### config.mk
export PLATFORM = ihp-sg13g2
export DESIGN_NAME = color_entry_buffer_flat
export DESIGN_NICKNAME = d
export VERILOG_FILES = /design/src/rtl/color_entry_buffer_if.sv /design/src/rtl/color_entry_buffer.sv /design/src/flat_wrapper.sv
export SDC_FILE = /design/constraint.sdc
export NUM_CORES = 1
export LEC_CHECK = 0
export ABC_AREA = 1
export BUFFER_PORTS_ARGS = -buffer_cell sg13g2_buf_2
export CAP_MARGIN = 20
export CORE_ASPECT_RATIO = 0.9
export CORE_UTILIZATION = 25
export DETAILED_ROUTE_END_ITERATION = 6
export GPL_TIMING_DRIVEN = 0
export PLACE_DENSITY = 0.52
export SLEW_MARGIN = 15
export SYNTH_ARGS = -nofsm -noshare
export SYNTH_HDL_FRONTEND = slang
export SYNTH_SLANG_ARGS = --single-unit
### constraint.sdc
create_clock -name clk -period 0.9 [get_ports clk]
set_input_delay 0.18 -clock clk [delete_from_list [all_inputs] [get_ports clk]]
set_output_delay 0.18 -clock clk [all_outputs]
set_load 0.05 [all_outputs]
### src/rtl/color_entry_buffer_if.sv
// Keypad entry bus: strobes and ack toward the buffer, live/committed words back.
interface color_entry_buffer_if #(
  parameter int NUM_DIGITS = 6,
  parameter int DIGIT_W    = 4
);
  localparam int WORD_W = NUM_DIGITS * DIGIT_W;
  localparam int CW     = $clog2(NUM_DIGITS + 1);

  logic              button_pressed;
  logic [DIGIT_W-1:0] button;
  logic              backspace;
  logic              clear;
  logic              ack;
  logic [WORD_W-1:0] final_color;
  logic [CW-1:0]     count;
  logic              done;
  logic [WORD_W-1:0] committed_color;
  logic              commit_pulse;

  modport master (
    output button_pressed, button, backspace, clear, ack,
    input  final_color, count, done, committed_color, commit_pulse
  );

  modport slave (
    input  button_pressed, button, backspace, clear, ack,
    output final_color, count, done, committed_color, commit_pulse
  );
endinterface

### src/rtl/color_entry_buffer.sv
// Digit-entry accumulator, MSD first; 1-cycle update latency, full word held until ack.
// ENTRY_TIMEOUT_EN adds an idle counter that discards stale partial entries.
module color_entry_buffer #(
  parameter int NUM_DIGITS     = 6,
  parameter int DIGIT_W        = 4,
  parameter int TIMEOUT_CYCLES = 50000000
) (
  input  logic clk,
  input  logic reset,
  color_entry_buffer_if.slave bus
);
  localparam int WORD_W = NUM_DIGITS * DIGIT_W;
  localparam int CW     = $clog2(NUM_DIGITS + 1);

  typedef enum logic {ENTRY, FULL} state_t;

  state_t            state, state_nxt;
  logic [WORD_W-1:0] word, word_nxt;
  logic [WORD_W-1:0] committed, committed_nxt;
  logic [CW-1:0]     cnt, cnt_nxt;
  logic              done_q;
  logic              pulse, pulse_nxt;
  logic              expire;

`ifdef ENTRY_TIMEOUT_EN
  localparam int TW = $clog2(TIMEOUT_CYCLES + 1);

  logic [TW-1:0] idle;
  logic          running;
  logic          kick;

  assign running = (state == ENTRY) && (cnt != '0);
  assign kick    = bus.button_pressed | bus.backspace | bus.clear;
  assign expire  = running && !kick && (idle == TW'(TIMEOUT_CYCLES - 1));

  always_ff @(posedge clk or negedge reset) begin
    if (!reset)                        idle <= '0;
    else if (kick || !running || expire) idle <= '0;
    else                               idle <= idle + 1'b1;
  end
`else
  localparam int unused_timeout = TIMEOUT_CYCLES;
  assign expire = 1'b0;
`endif

  always_comb begin
    state_nxt     = state;
    word_nxt      = word;
    cnt_nxt       = cnt;
    committed_nxt = committed;
    pulse_nxt     = 1'b0;

    if (bus.clear || expire) begin
      word_nxt  = '0;
      cnt_nxt   = '0;
      state_nxt = ENTRY;
    end else if (bus.backspace) begin
      if (cnt != '0) begin
        for (int k = 0; k < NUM_DIGITS; k++)
          if (k == int'(cnt) - 1) word_nxt[(NUM_DIGITS-1-k)*DIGIT_W +: DIGIT_W] = '0;
        cnt_nxt   = cnt - 1'b1;
        state_nxt = ENTRY;
      end
    end else if (bus.ack && state == FULL) begin
      committed_nxt = word;
      pulse_nxt     = 1'b1;
      word_nxt      = '0;
      cnt_nxt       = '0;
      state_nxt     = ENTRY;
    end else if (bus.button_pressed && state == ENTRY) begin
      // Slot index equals the current count; constant part-selects after unrolling.
      for (int k = 0; k < NUM_DIGITS; k++)
        if (k == int'(cnt)) word_nxt[(NUM_DIGITS-1-k)*DIGIT_W +: DIGIT_W] = bus.button;
      cnt_nxt = cnt + 1'b1;
      if (cnt == CW'(NUM_DIGITS - 1)) state_nxt = FULL;
    end
  end

  always_ff @(posedge clk or negedge reset) begin
    if (!reset) begin
      state     <= ENTRY;
      word      <= '0;
      cnt       <= '0;
      committed <= '0;
      pulse     <= 1'b0;
      done_q    <= 1'b0;
    end else begin
      state     <= state_nxt;
      word      <= word_nxt;
      cnt       <= cnt_nxt;
      committed <= committed_nxt;
      pulse     <= pulse_nxt;
      done_q    <= (state_nxt == FULL);
    end
  end

  assign bus.final_color     = word;
  assign bus.count           = cnt;
  assign bus.done            = done_q;
  assign bus.committed_color = committed;
  assign bus.commit_pulse    = pulse;
endmodule

### src/flat_wrapper.sv
// flat-port wrapper written by rule: the top's interface ports become plain ports
module color_entry_buffer_flat 
#(
  parameter int NUM_DIGITS     = 6,
  parameter int DIGIT_W        = 4,
  parameter int TIMEOUT_CYCLES = 50000000
)
  (clk, reset, bus_button_pressed, bus_button, bus_backspace, bus_clear, bus_ack, bus_final_color, bus_count, bus_done, bus_committed_color, bus_commit_pulse);
  color_entry_buffer_if #(.NUM_DIGITS(NUM_DIGITS), .DIGIT_W(DIGIT_W)) bus_i ();
  input  logic clk;
  input  logic reset;
  input wire logic [$bits(bus_i.button_pressed)-1:0] bus_button_pressed;
  input wire logic [$bits(bus_i.button)-1:0] bus_button;
  input wire logic [$bits(bus_i.backspace)-1:0] bus_backspace;
  input wire logic [$bits(bus_i.clear)-1:0] bus_clear;
  input wire logic [$bits(bus_i.ack)-1:0] bus_ack;
  output wire logic [$bits(bus_i.final_color)-1:0] bus_final_color;
  output wire logic [$bits(bus_i.count)-1:0] bus_count;
  output wire logic [$bits(bus_i.done)-1:0] bus_done;
  output wire logic [$bits(bus_i.committed_color)-1:0] bus_committed_color;
  output wire logic [$bits(bus_i.commit_pulse)-1:0] bus_commit_pulse;
  assign bus_i.button_pressed = bus_button_pressed;
  assign bus_i.button = bus_button;
  assign bus_i.backspace = bus_backspace;
  assign bus_i.clear = bus_clear;
  assign bus_i.ack = bus_ack;
  assign bus_final_color = bus_i.final_color;
  assign bus_count = bus_i.count;
  assign bus_done = bus_i.done;
  assign bus_committed_color = bus_i.committed_color;
  assign bus_commit_pulse = bus_i.commit_pulse;
  color_entry_buffer #(.NUM_DIGITS(NUM_DIGITS), .DIGIT_W(DIGIT_W), .TIMEOUT_CYCLES(TIMEOUT_CYCLES)) u_core (.clk(clk), .reset(reset), .bus(bus_i));
endmodule
==> impl_metrics.json, run 1 <==
{
  "postLayoutCoreUtil_pct": 35.3,
  "worstPathRequired_ps": 960,
  "setup_viol_count_final": 52,
  "gr-total-overflow": 0,
  "synth_common_cells": "nand2_1, dfrbpq_1, mux2_1, nand3_1, nor2_1",
  "numCtsBuffers": 9,
  "setup_tns_ps": -6680,
  "antenna_found_initial": 0,
  "die_w_um": 174,
  "clk_pin_slew_ps": 30,
  "drv_fanout": 0,
  "power_mw": 7.60,
  "tap_cells": 0,
  "fin_nets": 342,
  "synth_cells": 221,
  "synth_seq_area_share_pct": 59.6,
  "start_kind": "register",
  "seqCellArea_um2": 2600,
  "ant_nets": 0,
  "via_count": 1853,
  "placed_area_um2": 5030,
  "cts_buffer_depth": 2,
  "grt_max_degree": 9,
  "clock_sinks": 53,
  "vias_per_cell": 5.50,
  "wl_metal3_um": 4630,
  "grt_pass1_vias": 2038,
  "max_stage_delay_ps": 190,
  "synth.area.top_cells": "dfrbpq_1, mux2_1, nand2_1",
  "cp_slowest_cell": "dfrbpq_2",
  "drt-initial-drc-count": 43,
  "synthMuxAreaShare_pct": 10.0,
  "rsz0062_at_grt": "true",
  "min_period_over_period_pct": 121,
  "final-max-slew-violation-count": 0,
  "stdcell_area_um2": 5910,
  "rows": 32,
  "synth-compound-area-share_pct": 4.12,
  "hp-class": "in -> reg",
  "ys_ff_latch": 53,
  "hold_buffers": 0,
  "syn_area_um2": 4350,
  "clkLatencyLatePin_ps": 180,
  "syn_avg_cell_area_um2": 19.7,
  "core_um2": 16800,
  "dp_hpwl_um": 7110,
  "synth_ff_type": "dfrbpq_1",
  "wl_per_cell_um": 28.5,
  "grt_pass1_wl_um": 14400,
  "nFillCells": 1094,
  "die_h_um": 160,
  "synth.most_common_cell": "nand2_1",
  "drive_gt1_share_pct": 37.4,
  "initial_core_util_pct": 26.0,
  "dr_wl_metal4_um": 31,
  "root_buffer": "buf_8",
  "drv_cap": 0,
  "yosys_warnings": 1,
  "io_buffers": 62,
  "multi_input_area_um2": 1540,
  "critPathArrivalTime_ps": 1150,
  "dieArea_um2": 27900,
  "gp_congestion": 0.516,
  "fin_worst_skew_ps": 2.37,
  "end_kind": "register",
  "cts_tree": "built",
  "htreeDepth": 3,
  "synth-xor-area-share_pct": 0.333,
  "grt_usage_pct": 4.75,
  "drt_pass1_iterations": 4,
  "slew_headroom_pct": 89.9,
  "worst-setup-path-type": "reg -> reg",
  "wl_metal2_um": 4940,
  "tightest_slew_ps": 252,
  "fmax_mhz": 918,
  "synth_comb_area_leader": "simple AND/OR/NAND/NOR gates",
  "yosys.area.top_type_share_pct": 59.6,
  "failed_checks": "negative setup slack",
  "areaGrowthSynthToFinish_pct": 35.8,
  "drt-total-wl_um": 9600,
  "syn_nets": 231,
  "synth_top_area_cell": "dfrbpq_1",
  "yosys.area_share.simple_pct": 19.8,
  "ys_types": 23,
  "p_leak_nw": 721,
  "drc_errors": 0,
  "n_antenna_cell": 0,
  "critPathMaxFanout": 7,
  "crit_chain": "buf_1 > nand2b_1 > nor2b_2 > nor2b_2 > buf_16 > nand3_1 > nand2_1 > nand2_1",
  "hold_viol": 0,
  "ioPinCount": 63,
  "status": "finished with violations",
  "cellPowerDensity_nw_per_um2": 1280,
  "fin_crit_ps": 1090,
  "irDropWorstVdd_mv": 14.8,
  "worst_slack_ps": -189
}
-- critical path: cells and delay by family, from the launching register on --
kind | cells | cell delay, ps
AND/OR/NAND/NOR | 6 | 580
flip-flops | 1 | 190
buffers and inverters | 2 | 190
-- layout by cell type (no fill, tap or decap) --
| cell type | instances |
|---|---|
| a21oi_1 | 4 |
| a21oi_2 | 3 |
| a22oi_1 | 1 |
| buf_1 | 26 |
| buf_16 | 10 |
| buf_2 | 65 |
| buf_4 | 1 |
| buf_8 | 18 |
| dfrbpq_1 | 49 |
| dfrbpq_2 | 4 |
| inv_1 | 10 |
| inv_2 | 2 |
| inv_4 | 3 |
| mux2_1 | 24 |
| nand2_1 | 51 |
| nand2_2 | 9 |
| nand2b_1 | 2 |
| nand3_1 | 15 |
| nand3b_1 | 1 |
| nand4_1 | 4 |
| nor2_1 | 11 |
| nor2_2 | 5 |
| nor2b_2 | 6 |
| nor3_1 | 1 |
| o21ai_1 | 11 |
| xnor2_1 | 1 |
-- routing by layer --
| layer | up-vias | part of all wire [%] | GRT usage, % |
|---|---|---|---|
| Metal4 | 0 | 0.32 | 0 |
| Metal5 | - | 0 | 0 |
| Metal2 | 837 | 51 | 11.0 |
| Metal1 | 1010 | - | - |
| Metal3 | 6 | 48 | 8.24 |
-- cell families (layout without fill, tap and decap cells) --
family          after synthesis  count (layout)
simple gates                105             105
compound gates               19              19
xor+xnor                      1               1
mux                          24              24
flops                        53              53
buf+inv                      19             135
-- power breakdown --
group | internal (mW) | total (mW) | switching, mW
combinational | 0.855 | 2.19 | 1.34
clock | 0.797 | 1.40 | 0.601
sequential | 3.82 | 4.01 | 0.192
total | 5.47 | 7.60 | 2.13
-- state kept, by name (all words and copies together) (netlist names) --
name and cells:
u_core.state 1, u_core.bus.count 3, u_core.bus.commit_pulse 1, u_core.bus.final_color 24
u_core.bus.committed_color 24
-- layout make-up --
| type | count | area share (%) |
|---|---|---|
| clock buffers | 13 | 4.08 |
| multi-input cells | 149 | 26.0 |
| plain buffers | 6 | 3.50 |
| repair buffers | 101 | 20.7 |
| flip-flops and latches | 53 | 44.0 |
| clock inverters | 3 | 0.276 |
| inverters | 12 | 1.44 |
-- through the flow --
step           setup slack [ps]  hold slack [ps]  cells
5_1_grt                    -285              265    337
2_1_floorplan              -105              277    221
3_3_place_gp               -310              290    283
3_5_place_dp               -628              297    297
6_report                   -189              270    337
4_1_cts                    -193              256    335
-- worst paths after layout --
path	from	to	slack, ps	cells past startpoint
worst max register to register	u_core.state	u_core.bus.final_color[0]	-190	8
worst max-delay path	u_core.state	u_core.bus.final_color[0]	-190	8
max in group asynchronous	reset	u_core.bus.final_color[2]	150	4
worst min register to register	u_core.bus.final_color[22]	u_core.bus.final_color[22]	300	2
worst min-delay path	bus_clear	u_core.bus.count[0]	270	4
min in group asynchronous	reset	u_core.bus.final_color[8]	350	2
-- timing repair --
| action | 4_1_cts | 5_1_grt |
|---|---|---|
| setup buffers | 23 | 7 |
| pin swaps | 24 | 5 |
| gates resized for setup | 39 | 9 |
| setup endpoints to repair | 60 | 62 |
No activity file was read; power rests on OpenSTA's default activity.
==> inputs of run 2 (changes only) <==
--- a/config.mk
+++ b/config.mk
@@ -14,3 +14,4 @@
 export GPL_TIMING_DRIVEN = 0
-export PLACE_DENSITY = 0.52
+export PLACE_DENSITY = 0.5
+export REMOVE_ABC_BUFFERS = 1
 export SLEW_MARGIN = 15
==> constraint.sdc (replaced) <==
create_clock -name clk -period 1.3 [get_ports clk]
set_input_delay 0.26 -clock clk [delete_from_list [all_inputs] [get_ports clk]]
set_output_delay 0.26 -clock clk [all_outputs]
set_load 0.02 [all_outputs]
==> run 2 against run 1 <==
Effect of this change:
- the run now ends clean
- non-clock buffer count decreased by 26
- first-iteration DRC count increased by 110%
- clock-buffer cell count fell by 4
- routed wire length down 8.0%
- maximum frequency down 7.8%
- power decreased by 40%
- combinational power is 59% lower
- hold slack gained 31 ps
- global-route usage fell by 0.30 points
- final area down 13%
==> impl_metrics.json, run 2 (same netlist as run 1, synthesis figures left out) <==
{
  "grt_pass1_vias": 1894,
  "n_antenna_cell": 0,
  "grtUsagemetal3_pct": 7.58,
  "drive_gt1_share_pct": 30.3,
  "cts_tree": "built",
  "netSwitchingFraction_pct": 23.2,
  "pwr-share-seq_pct": 60.3,
  "numCtsBuffers": 9,
  "core_um2": 16800,
  "clk_pin_slew_ps": 30,
  "placed_area_um2": 4850,
  "dp_hpwl_um": 6880,
  "tap_cells": 0,
  "fin_nets": 316,
  "root_buffer": "buf_8",
  "die_w_um": 174,
  "critPathArrivalTime_ps": 1240,
  "fin_crit_ps": 1180,
  "drv_cap": 0,
  "drt_pass1_iterations": 4,
  "wl_metal2_um": 4390,
  "clock_sinks": 53,
  "drt-initial-drc-count": 90,
  "setup_viol_count_final": 0,
  "stdcell_area_um2": 5120,
  "min_period_over_period_pct": 90.8,
  "stdcell_count": 307,
  "setup_tns_ps": 0,
  "final_common_cell": "buf_2",
  "dr_wl_metal4_um": 90,
  "worstPathRequired_ps": 1360,
  "hp-class": "reg -> reg",
  "layout_common_cells": "buf_2, nand2_1, dfrbpq_1",
  "via_count": 1786,
  "p_leak_nw": 754,
  "drt-total-wl_um": 8830,
  "drc_errors": 0,
  "worst_slack_ps": 119,
  "intPower_mw": 3.52,
  "top_usage_layer": "Metal2",
  "grt_pass1_wl_um": 13400,
  "die_h_um": 160,
  "vias_per_cell": 5.82,
  "status": "completed",
  "rsz0062_at_grt": "false",
  "ant_nets": 0,
  "p_sw_mw": 1.06,
  "critPathMaxFanout": 8,
  "htreeDepth": 3,
  "cts_buffer_depth": 2,
  "fmax_mhz": 847,
  "grt_max_degree": 9,
  "hold_viol": 0,
  "worst-setup-path-type": "reg -> reg",
  "comb_power_share_pct": 19.7,
  "rows": 32,
  "dieArea_um2": 27900,
  "gr-total-overflow": 0,
  "start_kind": "register",
  "postLayoutCoreUtil_pct": 30.5,
  "irDropWorstVdd_mv": 4.17,
  "place_ws_ps": -225,
  "antenna_found_initial": 0,
  "end_kind": "register",
  "tightest_slew_ps": 317,
  "gp_congestion": 0.482,
  "slew_headroom_pct": 87.4,
  "wl_metal3_um": 4350,
  "pwr-share-clk_pct": 19.9,
  "metal2_usage_pct": 10.5,
  "grt_usage_pct": 4.45,
  "io_buffers": 62,
  "ioPinCount": 63,
  "initial_core_util_pct": 26.0,
  "areaGrowthSynthToFinish_pct": 17.5,
  "grt_util_metal4_pct": 0,
  "wl_per_cell_um": 28.8,
  "cellPowerDensity_nw_per_um2": 895,
  "drv_fanout": 0,
  "fin_worst_skew_ps": 2.94,
  "final-max-slew-violation-count": 0,
  "dp.cells": 292,
  "clkLatencyLatePin_ps": 170
}
==> run 2: changes by cell type in the layout (fill, tap and decap cells not counted), moves of 2 or more <==
| cell | before | now |
|---|---|---|
| buf_1 | 26 | 13 |
| a21oi_2 | 3 | 1 |
| buf_8 | 18 | 9 |
| nor2b_2 | 6 | 2 |
| nor2_1 | 11 | 13 |
| dfrbpq_1 | 49 | 53 |
| dfrbpq_2 | 4 | 0 |
| buf_2 | 65 | 67 |
| buf_16 | 10 | 0 |
| nor2b_1 | 0 | 4 |
| nor2_2 | 5 | 3 |
| nand2_2 | 9 | 6 |
| a21oi_1 | 4 | 6 |
| nand2_1 | 51 | 54 |
==> run 2: worst max-delay path, stage by stage, from the launching register on <==
cell and delay (ps):
dfrbpq_1 240, nor2_2 140, nand3_1 130, nor2b_2 130, buf_2 110, buf_2 130
nand2_2 70, nand2_1 70, nand2_1 40
==> run 2: final timing paths <==
kind | start | endpoint | slack (ps) | depth (start not counted)
max | u_core.bus.count[0] | u_core.bus.final_color[11] | 120 | 8
min | u_core.bus.final_color[20] | u_core.bus.final_color[20] | 300 | 2
max reg2reg | u_core.bus.count[0] | u_core.bus.final_color[11] | 120 | 8
min reg2reg | u_core.bus.final_color[20] | u_core.bus.final_color[20] | 300 | 2
max in group asynchronous | reset | u_core.bus.committed_color[13] | 430 | 3
min in group asynchronous | reset | u_core.bus.committed_color[19] | 470 | 2
==> run 2: area by class of cell <==
class / count / area [um^2]
clock inverter: 3 / 16.3
fill: 1125 / 11700
clock buffer: 9 / 212
sequential: 53 / 2600
inverter: 12 / 79.8
multi-input combinational: 149 / 1500
timing repair buffer: 81 / 717
==> run 2: power groups by stage <==
| stage | logic (mW) | clock network (mW) | registers (mW) |
|---|---|---|---|
| 6_report | 0.905 | 0.913 | 2.76 |
| 5_1_grt | 0.993 | 1.01 | 2.80 |
| 4_1_cts | 0.916 | 0.947 | 2.77 |
| 3_5_place_dp | 0.908 | 0 | 2.79 |
| 3_3_place_gp | 0.875 | 0 | 2.80 |
| 2_1_floorplan | 0.344 | 0 | 2.94 |
==> run 2: metrics by stage <==
| stage | hold slack (ps) | power, mW |
|---|---|---|
| 2_1_floorplan | 336 | 3.29 |
| 3_3_place_gp | 293 | 3.67 |
| 3_5_place_dp | 296 | 3.70 |
| 4_1_cts | 306 | 4.63 |
| 5_1_grt | 322 | 4.80 |
| 6_report | 300 | 4.58 |
==> run 2: what timing repair did <==
item | CTS | global route
gates resized for setup | 1 | 5
setup endpoints to repair | 23 | 23
hold buffers | 0 | 0
pin swaps | 1 | 1
setup buffers | 3 | 0
==> run 2: per-layer routing <==
metal	share of wire [%]	vias up
Metal1	-	944
Metal2	50	821
Metal3	49	21
Metal4	1.0	0
Metal5	0	-
==> inputs of run 3 (changes only) <==
- BUFFER_PORTS_ARGS: -buffer_cell sg13g2_buf_2 -> -buffer_cell sg13g2_buf_1
==> run 3 against run 2 <==
Effect of this change:
- routed wire length is essentially flat
- clock-buffer cell count stayed put
- critical path type unchanged
- via count fell by 0.11%
- hold slack worse by 2.0 ps
- first-iteration DRC count increased by 2.2%
- utilization is 0.52 points lower
- global-route usage increased by 0.067 points
- maximum frequency up 1.8%
- highest routed layer unchanged
- cell count grew 0.98%
- final area decreased by 1.7%
==> impl_metrics.json, run 3 (same netlist as run 1, synthesis figures left out) <==
{
  "n_antenna_cell": 0,
  "drv_cap": 0,
  "clk_pin_slew_ps": 30,
  "numCtsBuffers": 9,
  "wl_metal3_um": 4320,
  "crit_family": "simple AND/OR/NAND/NOR gates",
  "dp_hpwl_um": 6890,
  "htreeDepth": 3,
  "end_kind": "register",
  "grt_usage_pct": 4.52,
  "tightest_slew_ps": 325,
  "gp_congestion": 0.485,
  "antenna_found_initial": 0,
  "max_stage_delay_ps": 280,
  "grt_max_degree": 9,
  "crit_chain": "buf_1 > nand3b_1 > a22oi_1 > nand2_2 > nand2_1 > nand2_1",
  "grt_pass1_wl_um": 13700,
  "drv_fanout": 0,
  "critPathArrivalTime_ps": 1220,
  "vias_per_cell": 5.75,
  "cts_tree": "built",
  "layout_common_cells": "buf_1, nand2_1, dfrbpq_1",
  "hold_buffers": 0,
  "rows": 32,
  "via_count": 1784,
  "cts_buffer_depth": 2,
  "critPathMaxFanout": 8,
  "postLayoutCoreUtil_pct": 30.0,
  "irDropWorstVdd_mv": 5.30,
  "cellPowerDensity_nw_per_um2": 899,
  "wl_per_cell_um": 28.5,
  "dieArea_um2": 27900,
  "status": "completed",
  "hold_viol": 0,
  "drt-total-wl_um": 8840,
  "cp_slowest_cell": "a22oi_1",
  "slew_headroom_pct": 87.1,
  "drt_pass1_iterations": 4,
  "hp-class": "reg -> reg",
  "final-max-slew-violation-count": 0,
  "worst-setup-path-type": "reg -> reg",
  "areaGrowthSynthToFinish_pct": 15.5,
  "fin_crit_ps": 1160,
  "gr-total-overflow": 0,
  "tap_cells": 0,
  "dr_wl_metal4_um": 40,
  "nFillCells": 1131,
  "rsz0062_at_grt": "false",
  "start_kind": "register",
  "drive_gt1_share_pct": 10.6,
  "io_buffers": 62,
  "setup_viol_count_final": 0,
  "root_buffer": "buf_8",
  "min_period_over_period_pct": 89.2,
  "worstPathRequired_ps": 1360,
  "wl_metal2_um": 4480,
  "crit_top_cell": "nand2_1",
  "die_w_um": 174,
  "drt-initial-drc-count": 92,
  "clkLatencyLatePin_ps": 180,
  "initial_core_util_pct": 26.0,
  "drc_errors": 0,
  "power_mw": 4.52,
  "fmax_mhz": 863,
  "fin_worst_skew_ps": 4.30,
  "final_common_cell": "buf_1",
  "path_buf_inv": 1,
  "clock_sinks": 53,
  "die_h_um": 160,
  "fin_nets": 319,
  "core_um2": 16800,
  "ioPinCount": 63,
  "p_leak_nw": 753,
  "grt_pass1_vias": 1942,
  "ant_nets": 0
}
run 3: path summary, 6_finish.rpt:
| check | start | to | slack, ps | depth (start not counted) |
|---|---|---|---|---|
| min in group asynchronous | reset | u_core.bus.final_color[16] | 480 | 2 |
| setup reg to reg | u_core.bus.count[2] | u_core.bus.final_color[7] | 140 | 6 |
| max in group asynchronous | reset | u_core.bus.committed_color[8] | 450 | 3 |
| setup / recovery | u_core.bus.count[2] | u_core.bus.final_color[7] | 140 | 6 |
| hold / removal | u_core.bus.final_color[8] | u_core.bus.final_color[8] | 300 | 2 |
| hold reg to reg | u_core.bus.final_color[8] | u_core.bus.final_color[8] | 300 | 2 |
run 3: final cells by class:
type,count,area [um^2],area share [%]
clock buffers,9,212,4.22
clock inverters,3,16.3,0.325
inverters,12,79.8,1.59
multi-input cells,149,1500,29.7
flip-flops and latches,53,2600,51.6
repair buffers,84,630,12.5
run 3: what timing repair did:
action,in CTS,in global routing
setup buffers,3,0
endpoints found under the setup margin,34,29
resized for setup,2,7
run 3: stage by stage:
step / worst slack [ps] / hold slack (ps) / area, um^2 / setup TNS [ps] / std cells
3_3_place_gp: -545 / 291 / 4620 / -41860 / 276
3_5_place_dp: -285 / 291 / 4760 / -7820 / 295
5_1_grt: 18.1 / 320 / 5030 / 0 / 310
6_report: 141 / 298 / 5030 / 0 / 310
2_1_floorplan: 73.0 / 336 / 4170 / 0 / 214
4_1_cts: 21.0 / 301 / 5010 / 0 / 310
run 3: power breakdown:
group	switching (mW)	internal, mW
Combinational	0.536	0.308
Sequential	0.126	2.63
Clock	0.402	0.517
run 3: worst reg2reg max path, stage delays in order (launching register included):
cell	delay, ps
dfrbpq_1	190
buf_1	170
nand3b_1	170
a22oi_1	280
nand2_2	130
nand2_1	50
nand2_1	50
run 3: metal layers:
metal	track usage (%)	vias up	share of wire (%)
Metal4	0	0	0.45
Metal2	10.8	829	51
Metal3	7.64	6	49
Metal5	0	-	0
Metal1	-	949	-
